**config.mk**
```make
export PLATFORM = asap7
export DESIGN_NAME = cmd_encoder
export DESIGN_NICKNAME = d
export VERILOG_FILES = /design/src/rtl/cmd_encoder.sv
export SDC_FILE = /design/constraint.sdc
export NUM_CORES = 1
export LEC_CHECK = 0
export ABC_AREA = 1
export BUFFER_PORTS_ARGS = -buffer_cell BUFx3_ASAP7_75t_R
export CORE_ASPECT_RATIO = 1.75
export CORE_MARGIN = 0.5
export CORE_UTILIZATION = 40
export CORNER = WC
export CTS_CLUSTER_SIZE = 28
export DETAILED_ROUTE_END_ITERATION = 8
export HOLD_SLACK_MARGIN = 8.0
export SLEW_MARGIN = 20
export SYNTH_ARGS = -nofsm -noshare
export SYNTH_HDL_FRONTEND = slang
export SYNTH_SLANG_ARGS = --single-unit
```
**constraint.sdc**
```tcl
# times in ps, capacitances in fF
create_clock -name clk -period 339 [get_ports clk]
set_input_delay 16.95 -clock clk [delete_from_list [all_inputs] [get_ports clk]]
set_output_delay 16.95 -clock clk [all_outputs]
set_load 2 [all_outputs]
```
**src/rtl/cmd_encoder.sv**
```systemverilog
// rtl/cmd_encoder.sv - push-button to command-burst encoder (optional auto-repeat: CMD_AUTOREPEAT_EN)
module cmd_encoder #(
    parameter logic [15:0] DEBOUNCE_CYCLES = 16'd50000,
    parameter logic [7:0]  HOLD_CYCLES     = 8'd4,
    parameter logic [7:0]  GAP_CYCLES      = 8'd4,
    parameter logic [23:0] REPEAT_CYCLES   = 24'd13500000
) (
    input  logic       clk,
    input  logic       rst_n,
    input  logic [5:0] btn,
    output logic [7:0] cmd,
    output logic       busy,
    output logic [5:0] pend
);

    localparam int DW = $clog2(DEBOUNCE_CYCLES) + 1;
    localparam int HW = $clog2(HOLD_CYCLES) + 1;
    localparam int GW = $clog2(GAP_CYCLES) + 1;
    localparam logic [DW-1:0] DEB_LAST  = DW'(DEBOUNCE_CYCLES - 16'd1);
    localparam logic [HW-1:0] HOLD_LAST = HW'(HOLD_CYCLES - 8'd1);
    localparam logic [GW-1:0] GAP_LAST  = GW'(GAP_CYCLES - 8'd1);

    typedef enum logic [1:0] {IDLE, SEND, GAP} state_t;

    state_t        state, state_d;
    logic [5:0]    s_meta, s_sync, deb, deb_q, press, pick, clr, rep_set, pend_d;
    logic [DW-1:0] deb_cnt [6];
    logic [HW-1:0] hold_cnt, hold_d;
    logic [GW-1:0] gap_cnt, gap_d;
    logic [7:0]    cmd_d;
    logic          busy_d, load;

    function automatic logic [7:0] code_of(input logic [5:0] onehot);
        case (onehot)
            6'b000001: code_of = 8'h77;
            6'b000010: code_of = 8'h65;
            6'b000100: code_of = 8'h70;
            6'b001000: code_of = 8'h64;
            6'b010000: code_of = 8'h62;
            6'b100000: code_of = 8'h73;
            default:   code_of = 8'h00;
        endcase
    endfunction

    // Synchroniser and per-button debounce: a level is accepted only after
    // DEBOUNCE_CYCLES consecutive disagreeing samples.
    always_ff @(posedge clk or negedge rst_n) begin
        if (!rst_n) begin
            s_meta <= '0;
            s_sync <= '0;
            deb    <= '0;
            deb_q  <= '0;
            for (int i = 0; i < 6; i++) deb_cnt[i] <= '0;
        end else begin
            s_meta <= btn;
            s_sync <= s_meta;
            deb_q  <= deb;
            for (int i = 0; i < 6; i++) begin
                if (s_sync[i] == deb[i]) begin
                    deb_cnt[i] <= '0;
                end else if (deb_cnt[i] == DEB_LAST) begin
                    deb[i]     <= s_sync[i];
                    deb_cnt[i] <= '0;
                end else begin
                    deb_cnt[i] <= deb_cnt[i] + DW'(1);
                end
            end
        end
    end

    assign press = deb & ~deb_q;

`ifdef CMD_AUTOREPEAT_EN
    localparam int RW = $clog2(REPEAT_CYCLES) + 1;
    localparam logic [RW-1:0] REP_LAST = RW'(REPEAT_CYCLES - 24'd1);

    logic [RW-1:0] rep_cnt;
    logic          rep_arm;

    assign rep_arm = (state == IDLE) && (pend == '0) && (|deb);
    assign rep_set = (rep_arm && rep_cnt == REP_LAST) ? (deb & (~deb + 6'd1)) : '0;

    always_ff @(posedge clk or negedge rst_n) begin
        if (!rst_n) begin
            rep_cnt <= '0;
        end else if (rep_arm && rep_cnt != REP_LAST) begin
            rep_cnt <= rep_cnt + RW'(1);
        end else begin
            rep_cnt <= '0;
        end
    end
`else
    // Without auto-repeat REPEAT_CYCLES has no effect.
    assign rep_set = 6'(REPEAT_CYCLES & 24'd0);
`endif

    // Lowest set bit wins, so wake has the highest priority.
    assign pick = pend & (~pend + 6'd1);
    assign load = (|pend) && ((state == IDLE) || (state == GAP && gap_cnt == GAP_LAST));

    always_comb begin
        state_d = state;
        cmd_d   = cmd;
        busy_d  = busy;
        hold_d  = hold_cnt;
        gap_d   = gap_cnt;
        clr     = '0;
        if (load) begin
            clr     = pick;
            cmd_d   = code_of(pick);
            busy_d  = 1'b1;
            hold_d  = '0;
            gap_d   = '0;
            state_d = SEND;
        end else begin
            case (state)
                IDLE: ;
                SEND: begin
                    if (hold_cnt == HOLD_LAST) begin
                        cmd_d   = 8'h00;
                        hold_d  = '0;
                        gap_d   = '0;
                        state_d = GAP;
                    end else begin
                        hold_d = hold_cnt + HW'(1);
                    end
                end
                GAP: begin
                    if (gap_cnt == GAP_LAST) begin
                        gap_d   = '0;
                        busy_d  = 1'b0;
                        state_d = IDLE;
                    end else begin
                        gap_d = gap_cnt + GW'(1);
                    end
                end
                default: begin
                    cmd_d   = 8'h00;
                    busy_d  = 1'b0;
                    state_d = IDLE;
                end
            endcase
        end
        // A new press on the same edge as its own clear keeps the bit set.
        pend_d = (pend & ~clr) | press | rep_set;
    end

    always_ff @(posedge clk or negedge rst_n) begin
        if (!rst_n) begin
            state    <= IDLE;
            cmd      <= 8'h00;
            busy     <= 1'b0;
            pend     <= '0;
            hold_cnt <= '0;
            gap_cnt  <= '0;
        end else begin
            state    <= state_d;
            cmd      <= cmd_d;
            busy     <= busy_d;
            pend     <= pend_d;
            hold_cnt <= hold_d;
            gap_cnt  <= gap_d;
        end
    end

endmodule

```
==> Yosys cells after proc, flatten, opt, wreduce, memory -nomap -nowiden <==
Cells that the tools add are included.
{ "op_classes": {"bitwise_logic": 13, "add_sub_neg": 9, "muxes": 31, "reduce_logical": 19, "eq_ne": 27} }
{ "op_table": {"columns": ["operator", "count"], "rows": [
  ["$mux 17", 12],
  ["$add 17x1->17 const B", 6],
  ["$eq 17x16->1 const B", 6],
  ["$pmux 7 s6", 1],
  ["$and 6x6->6", 3],
  ["$mux 3", 6],
  ["$not 6->6", 3],
  ["$reduce_and 2->1", 9],
  ["$mux 8", 2],
  ["$pmux 8 s2", 1],
  ["$add 3x1->3 const B", 2],
  ["$add 6x1->6 const B", 1],
  ["$eq 1x1->1", 6],
  ["$eq 3x2->1 const B", 2],
  ["$eq 6x1->1 const B", 1],
  ["$eq 6x2->1 const B", 1],
  ["$eq 6x3->1 const B", 1],
  ["$eq 6x4->1 const B", 1],
  ["$eq 6x5->1 const B", 1],
  ["$eq 6x6->1 const B", 1],
  ["$mux 2", 3],
  ["$mux 6", 1],
  ["$not 1->1", 6],
  ["$or 6x6->6", 1],
  ["other kinds (18)", 22]
]} }
{ "totals": {"regBits": 149, "word_cells": 120, "inputBits": 8, "output_inout_bits": 15} }

==> Logic depth before layout (Yosys ltp) <==
Gate-level depths: netlist of run 1.
{ "logic_depth": {"word_depth": 8, "ltp_mapped": 8, "ltp_nobuf": 8} }

==> Worst setup path after synthesis of run 1 <==
No wires, ideal clock.
{ "synth_timing": {"path_kind": "register to register", "start": "register gap_cnt[1]", "end": "register hold_cnt[0]", "synth_period_minus_slack_ps": 373.0, "path_stages_with_launch": 9, "path_slack_ps": -34.0, "setup_ps": 34.3, "arrival_time_ps": 338.8, "n_path_buf": 0, "required_ps": 304.7, "cell_sequence": "DFFASRHQNx1 INVx1 NAND2x2 INVx2 NAND2x2 AOI21x1 AND2x4 INVx3 AND3x4"} }
{ "synth_between": {"elab_chain_cells": 5, "elab_cells_between_ends": 6, "classes_between": "1 x eq/ne; 1 x mux; 4 x reduce/logical"} }
{ "synth_lines": {"columns": ["item", "line", "text"], "rows": [
  ["from (decl)", "29", "logic [GW-1:0] gap_cnt, gap_d;"],
  ["from (signal assigned)", "162", "gap_cnt <= gap_d;"],
  ["$eq 3x2->1 *", "99", "assign load = (|pend) && ((state == IDLE) || (state == GAP && gap_cnt == GAP_LAST));"],
  ["$logic_and 1x1->1 *", "99", null],
  ["$logic_or 1x1->1 *", "99", null],
  ["$logic_and 1x1->1 *", "99", null],
  ["$mux 3 or $reduce_bool 2->1 (tied branches)", null, null],
  ["to (signal assigned)", "161", "hold_cnt <= hold_d;"],
  ["to (decl)", "28", "logic [HW-1:0] hold_cnt, hold_d;"]
]} }
Every way passes the cells marked *; elsewhere a longest branch is shown, timed or not.
A chain may end at the register's enable or synchronous reset.

==> Final worst setup path of run 1 <==
{ "layout_timing": {"start": "register gap_cnt[0]", "end": "register cmd[4]"} }
{ "layout_between": {"elab_chain_cells": 6, "elab_cells_between_ends": 8, "classes_between": "3 x eq/ne; 1 x mux; 4 x reduce/logical"} }
{ "layout_lines": {"columns": ["item", "line", "text"], "rows": [
  ["$eq 3x2->1 *", "99", null],
  ["$logic_and 1x1->1 *", "99", null],
  ["$logic_or 1x1->1 *", "99", null],
  ["$logic_and 1x1->1 *", "99", null],
  ["$ne 3x3->1 (no line) or $ne 2x1->1 (tied branches)", null, null],
  ["$reduce_and 2->1 (no line)", null, null],
  ["to (signal assigned)", "158", "cmd <= cmd_d;"],
  ["to (decl)", "11", "output logic [7:0] cmd,"]
]} }
Marked as above.

==> metrics.yaml, run 1 <==
setup_path:
  criticalPathCategory: "reg -> reg"
  path_delay_family: "flip-flops"
  arrival_ps: 436
  worst-path-max-fanout: 6
  timing.critical_path.from_type: "flip-flop"
  reg2regPathDepth: 8
  timing.critical_path.slowest_stage_cell: "DFFASRHQNx1_ASAP7_75t_R"
  path_buf_inv: 2
  cp.depth: 8
  critPathRequiredTime_ps: 413
  cp_cell_sequence: "INVx2, NAND2x2, INVx2, NAND2x2, AOI21x1, AND2x4, OAI21x1, OAI21x1"
  endpoint_kind: "flip-flop"
  worst_path_largest_cell_delay_ps: 99
synth:
  yosys-top-cells-area: "DFFASRHQNx1_ASAP7_75t_R 49%, NOR2x1_ASAP7_75t_R 8.4%, NAND2x1_ASAP7_75t_R 6.0%"
  post_synthesis_cell_type_count: 30
  synth_most_common_cell: "DFFASRHQNx1_ASAP7_75t_R"
  synth.yosys.warnings: 1
  yosysSeqAreaShare_pct: 49.4
  yosys.area.top_type: "DFFASRHQNx1_ASAP7_75t_R"
  synthesis.instances: 765
  synth_top_flop_cell: "DFFASRHQNx1_ASAP7_75t_R"
  syn_avg_cell_area_um2: 0.146
  ys_top_cells_by_count: "146 x DFFASRHQNx1_ASAP7_75t_R, 110 x INVx1_ASAP7_75t_R, 107 x NOR2x1_ASAP7_75t_R, 77 x NAND2x1_ASAP7_75t_R, 55 x AND3x1_ASAP7_75t_R"
  mappedNetlistArea_um2: 112
  async_reset_ff_share_pct: 100
  synthDominantCellAreaShare_pct: 49.4
  postSynthRegisterBits: 146
floorplanning:
  die-width_um: 13.6
  fp.dieH_um: 23.1
  ioPinCount: 23
  std_cell_rows: 81
  core_um2: 275
  design.die.area_um2: 316
  effective_utilization_at_floorplan_pct: 40.7
drt:
  detailroute.via_count: 7586
  route.detailed.wl_per_inst_um: 1.44
  detail_route.drc_violations: 0
  topRoutingLayerUsed: "M5"
  m3_wirelength_mm: 1.15
  drtAntennaViolNets: 0
  route.detailed.vias_per_inst: 5.55
  wl_m2_um: 665
  dr.pass1.iters: 3
  totalWireLength_mm: 1.96
  initialDrtViolationCount: 156
  wl_m4_um: 108
sta:
  max-slew-margin-rel_pct: 66.9
  finalHoldViolations: 0
  final-max-slew-violation-count: 0
  worst_clk_skew_ps: 12.1
  maxClockFrequency_mhz: 2760
  period_share_pct: 107
  setup-violations-final: 46
  unrepaired_setup_endpoints_after_global_routing: "true"
  period_needed_ps: 363
  tightestPinTransition_ps: 106
  final.setup.worst_slack_ps: -23.7
finish:
  fin_nets: 1199
  register_area_um2: 55.3
  stdcell_area_um2: 154
  multi_input_combinational_cell_area_um2: 53.2
  post_route_cells_drive_above_1_share_pct: 37.3
  antenna-diode-count: 0
  filler_cell_count: 1524
  post_layout_nonfiller_instances: 1366
  areaGrowthSynthToFinish_pct: 37.4
grt:
  global_route_wire_length_before_repair_mm: 3.34
  global_route.usage.total_pct: 8.36
  grt_max_degree: 39
  grt_remaining_overflow: 0
  grt_pass1_vias: 7659
clock_network:
  clk_transition_reported_paths_ps: 18
  count_of_h_tree_levels_built_during_cts: 4
  tritoncts_num_sinks: 146
  inserted_clock_buffers: 17
  tritoncts: "built"
  clock-root-buffer: "BUFx8_ASAP7_75t_R"
  clock_path_buffers: 2
  worstSkewPairLatency_ps: 117
placement:
  place.detailed.instances: 1254
  dp.final_hpwl_mm: 1.46
  numPortBuffers: 20
  dpl_cell_area_um2: 138
  globalplace.congestion: 0.536
min_path:
  hold_path.class: "in -> async"
pwr:
  vdd_drop_max_mv: 3.27
  power.density_cell_area_nw_per_um2: 5270
  p_leak_nw: 1760
run_status:
  failed_checks: "setup timing"
  status: "finished with violations"
job:
  drv.max_cap_violation_count: 0
layer usage:
metal / vias up / GRT usage [%]
M4: 31 / 2.69
M6: 0 / 0
M5: 0 / 2.59
M7: - / 0
M3: 171 / 19.3
M2: 4265 / 15.8
M1: 3119 / -
cell usage in the layout (no fill, tap or decap), drive strengths merged, types with 6 or more instances in the layout:
| master | netlist | layout |
|---|---|---|
| OR2 | 9 | 9 |
| XNOR2 | 6 | 6 |
| AND2 | 30 | 30 |
| NAND2 | 89 | 89 |
| OA21 | 18 | 18 |
| AO21 | 21 | 21 |
| DFFASRHQN | 146 | 146 |
| NOR3 | 8 | 8 |
| AOI21 | 28 | 28 |
| TIEHI | 1 | 146 |
| NOR2 | 115 | 115 |
| NAND3 | 18 | 18 |
| AND3 | 56 | 56 |
| XOR2 | 20 | 20 |
| OAI21 | 38 | 38 |
| INV | 118 | 123 |
| AND4 | 9 | 9 |
| BUF | 6 | 294 |
| OR3 | 21 | 21 |
state kept, by name, summed over array words and instances (netlist names), 5 cells and up:
signal,cells
pend,6
cmd,5
s_meta,6
deb_q,6
s_sync,6
deb,6
deb_cnt,102
area by class of cell:
type | count | share of cell area (%)
tie cells | 148 | 4.21
clock buffers | 27 | 4.50
inverters | 118 | 3.53
repair buffers | 267 | 13.9
flip-flops and latches | 146 | 36.0
clock inverters | 5 | 0.265
multi-input cells | 493 | 34.5
well taps | 162 | 3.07
where the power goes:
group | leakage (nW) | switching, mW | internal, mW
combinational | 1330 | 0.0346 | 0.0215
clock | 154 | 0.171 | 0.341
sequential | 275 | 0.00381 | 0.237
total | 1760 | 0.209 | 0.600
worst paths after layout:
path | slack (ps) | from | endpoint
max | -24 | gap_cnt[0] | cmd[4]
min | 20 | rst_n | deb_cnt[64]
max reg2reg | -24 | gap_cnt[0] | cmd[4]
min reg2reg | 66 | s_meta[5] | s_sync[5]
max in group asynchronous | 210 | rst_n | deb_cnt[42]
min in group clk | 30 | btn[2] | s_meta[2]
worst min-delay path: stages:
cell,delay (ps)
BUFx2_ASAP7_75t_R,19
BUFx2_ASAP7_75t_R,23
BUFx2_ASAP7_75t_R,23
BUFx2_ASAP7_75t_R,24
BUFx6f_ASAP7_75t_R,26
BUFx6f_ASAP7_75t_R,39
cells by family after synthesis:
logic type             Yosys count  synth area share, %
buffers and inverters          124                 5.12
AO/OA/AOI/OAI                  110                 10.8
flip-flops                     146                 49.4
other                            2               0.0781
XOR/XNOR                        26                 3.72
AND/OR/NAND/NOR                357                 30.9
stage by stage:
stage	power [mW]	util (%)	worst slack [ps]	TNS, ps	hold slack [ps]
floorplan	0.275	-	-31.9	-494	-11.3
global placement	0.294	50.2	-11.9	-166	21.6
detailed placement	0.295	50.2	-13.8	-236	21.7
CTS	0.817	54.7	-19.6	-339	23.4
global route	0.838	55.9	-36.0	-1142	21.6
finish	0.811	55.9	-23.7	-426	19.8
what timing repair did:
action | in CTS | in global routing
setup endpoints to repair | 61 | 85
hold buffers | 37 | 0
hold endpoints to repair | 152 | 0
setup buffers | 20 | 23
pin swaps | 36 | 52
Power figures use the tool's default switching activity.
==> run 2: changes to the inputs <==
Clock period 339 ps to 345 ps, I/O delays scaled along.
==> run 2 against run 1 <==
  * The flow still finishes with violations (setup timing)
  * Largest cell class unchanged
  * Global-route usage decreased by 0.18 points
  * Clock power is 4.5% lower
  * Via count down 0.94%
  * Highest routed layer unchanged
  * Setup slack improved by 11 ps
  * Clock-buffer cell count down 5
  * Sequential power decreased by 2%
  * Die area stayed put
  * Total power down 3.4%
==> metrics.yaml, run 2 (synthesis gave the netlist of run 1 again) <==
finish:
  layout_commonest_cell: "BUFx2_ASAP7_75t_R"
  top_register: "deb_cnt"
  antenna-diode-count: 0  # unchanged
  post_layout_nonfiller_instances: 1353  # -0.95%
  stdcell_area_um2: 151  # -1.6%
  areaGrowthSynthToFinish_pct: 35.1
  fin_nets: 1186  # -1.1%
  post_route_cells_drive_above_1_share_pct: 35.4  # -1.9 points
  number_of_flip_flops_in_the_largest_register: 102  # unchanged
  mostFrequentLayoutCells: "186 x BUFx2_ASAP7_75t_R, 146 x DFFASRHQNx1_ASAP7_75t_R, 146 x TIEHIx1_ASAP7_75t_R"
sta:
  totalNegativeSetupSlack_ps: -157  # +269 ps
  worst_clk_skew_ps: 9.15  # -2.97 ps
  tightestPinTransition_ps: 116  # +10.1 ps
  finalHoldViolations: 0  # unchanged
  max-slew-margin-rel_pct: 63.7  # -3.1 points
  period_needed_ps: 357  # -5.41 ps
  final.setup.worst_slack_ps: -12.3  # +11.4 ps
  final-max-slew-violation-count: 0  # unchanged
  setup-violations-final: 27  # -41%
  period_share_pct: 104  # -3.4 points
  unrepaired_setup_endpoints_after_global_routing: "true"
  maxClockFrequency_mhz: 2800  # +1.5%
placement:
  globalplace.congestion: 0.534  # -0.37%
  post-place-ws_ps: -8.18  # +5.64 ps
  place.detailed.instances: 1234  # -1.6%
  numPortBuffers: 20  # unchanged
  dpl_cell_area_um2: 136  # -1.5%
  dp.final_hpwl_mm: 1.44  # -1.5%
grt:
  global_route_wire_length_before_repair_mm: 3.29  # -1.3%
  grt_max_degree: 49  # +26%
  global_route.usage.total_pct: 8.18  # -0.18 points
  grt_pass1_vias: 7397  # -3.4%
  grt_remaining_overflow: 0  # unchanged
floorplanning:
  effective_utilization_at_floorplan_pct: 40.7  # unchanged
  die-width_um: 13.6  # unchanged
  design.die.area_um2: 316  # unchanged
  std_cell_rows: 81  # unchanged
  core_um2: 275  # unchanged
  ioPinCount: 23  # unchanged
  fp.dieH_um: 23.1  # unchanged
run_status:
  status: "finished with violations"
  failed_checks: "setup timing"
pwr:
  power.density_cell_area_nw_per_um2: 5170  # -1.8%
  internal_power_uw: 567  # -5.4%
  netSwitchingFraction_pct: 27.3  # +1.5 points
  totalPowerFinal_uw: 783  # -3.4%
  combPwrFrac_pct: 7.2  # about the same
  p_leak_nw: 1710  # -2.7%
  net-switching-power_uw: 214  # +2.2%
  share_seq_of_total_power_pct: 30.2  # +0.5 points
  clock_power_share_pct: 62.6  # -0.6 points
  vdd_drop_max_mv: 3.02  # -7.5%
drt:
  detailroute.via_count: 7515  # -0.94%
  totalWireLength_mm: 1.94  # -1.1%
  route.detailed.vias_per_inst: 5.55  # about the same
  route.detailed.wl_per_inst_um: 1.44  # -0.12%
  detail_route.drc_violations: 0  # unchanged
  drtAntennaViolNets: 0  # unchanged
  dr.pass1.iters: 3  # unchanged
  initialDrtViolationCount: 90  # -42%
clock_network:
  inserted_clock_buffers: 17  # unchanged
  tritoncts: "built"
  tritoncts_num_sinks: 146  # unchanged
  clock_path_buffers: 2  # unchanged
  count_of_h_tree_levels_built_during_cts: 4  # unchanged
  worstSkewPairLatency_ps: 114  # -4 ps
  clock-root-buffer: "BUFx8_ASAP7_75t_R"
  clk_transition_reported_paths_ps: 19  # about the same
setup_path:
  timing.critical_path.from_type: "flip-flop"
  critPathRequiredTime_ps: 421  # +9 ps
  worst-path-max-fanout: 5  # -1
  endpoint_kind: "flip-flop"
  arrival_ps: 434  # -3 ps
  criticalPathCategory: "reg -> reg"
job:
  drv.max_cap_violation_count: 0  # unchanged
min_path:
  hold_path.class: "in -> async"
## run 2: timing repair
item | in CTS | in global routing
hold buffers | 36 | 0
setup buffers | 16 | 36
setup endpoints to repair | 45 | 75
hold endpoints to repair | 129 | 0
pin swaps | 20 | 63
## run 2: layer usage
layer / vias up / track usage, % / wire length [µm]
M2: 4231 / 15.9 / 672
M6: 0 / 0 / 0
M7: - / 0 / 0
M3: 159 / 18.9 / 1140
M1: 3097 / - / -
M4: 28 / 2.32 / 95
M5: 0 / 2.36 / 35
## run 2: worst paths after layout
kind,to,slack (ps),cells past startpoint,startpoint
worst min-delay path,deb_cnt[52],32,6,rst_n
worst max-delay path,deb_cnt[83],-12,8,deb_cnt[69]
worst min register to register,s_sync[5],66,1,s_meta[5]
min in group clk,s_meta[3],33,6,btn[3]
worst max register to register,deb_cnt[83],-12,8,deb_cnt[69]
max in group asynchronous,deb_cnt[22],223,7,rst_n
## run 2: stage by stage
stage	utilization [%]	hold WS, ps
after floorplan	-	-11.0
after global placement	49.5	21.9
after detailed placement	49.5	21.9
after CTS	53.6	26.0
after global routing	55.0	27.4
final	55.0	31.6
## run 2: layout make-up
class                           instances  area (µm²)
Clock buffer                           22        6.27
Clock inverter                         10       0.860
Fill cell                            1491         124
Inverter                              118        5.42
Multi-Input combinational cell        493        52.0
Sequential cell                       146        55.3
Tap cell                              162        4.72
Tie cell                              148        6.47
Timing Repair Buffer                  254        20.2
## run 2: worst max-delay path, stage by stage (launching register included)
cell,delay [ps]
DFFASRHQNx1_ASAP7_75t_R,98
NOR2x2_ASAP7_75t_R,31
NAND2x2_ASAP7_75t_R,32
NOR2x2_ASAP7_75t_R,35
NAND2x2_ASAP7_75t_R,28
NOR2x2_ASAP7_75t_R,30
NAND2x1_ASAP7_75t_R,28
NAND2x1_ASAP7_75t_R,18
NOR2x1_ASAP7_75t_R,18
## run 2: power groups by stage
stage	sequential [mW]	combinational, mW	clock, mW
detailed placement	0.242	0.0475	0
floorplan	0.242	0.0277	0
global route	0.237	0.0605	0.514
finish	0.237	0.0563	0.490
global placement	0.241	0.0474	0
CTS	0.237	0.0546	0.499
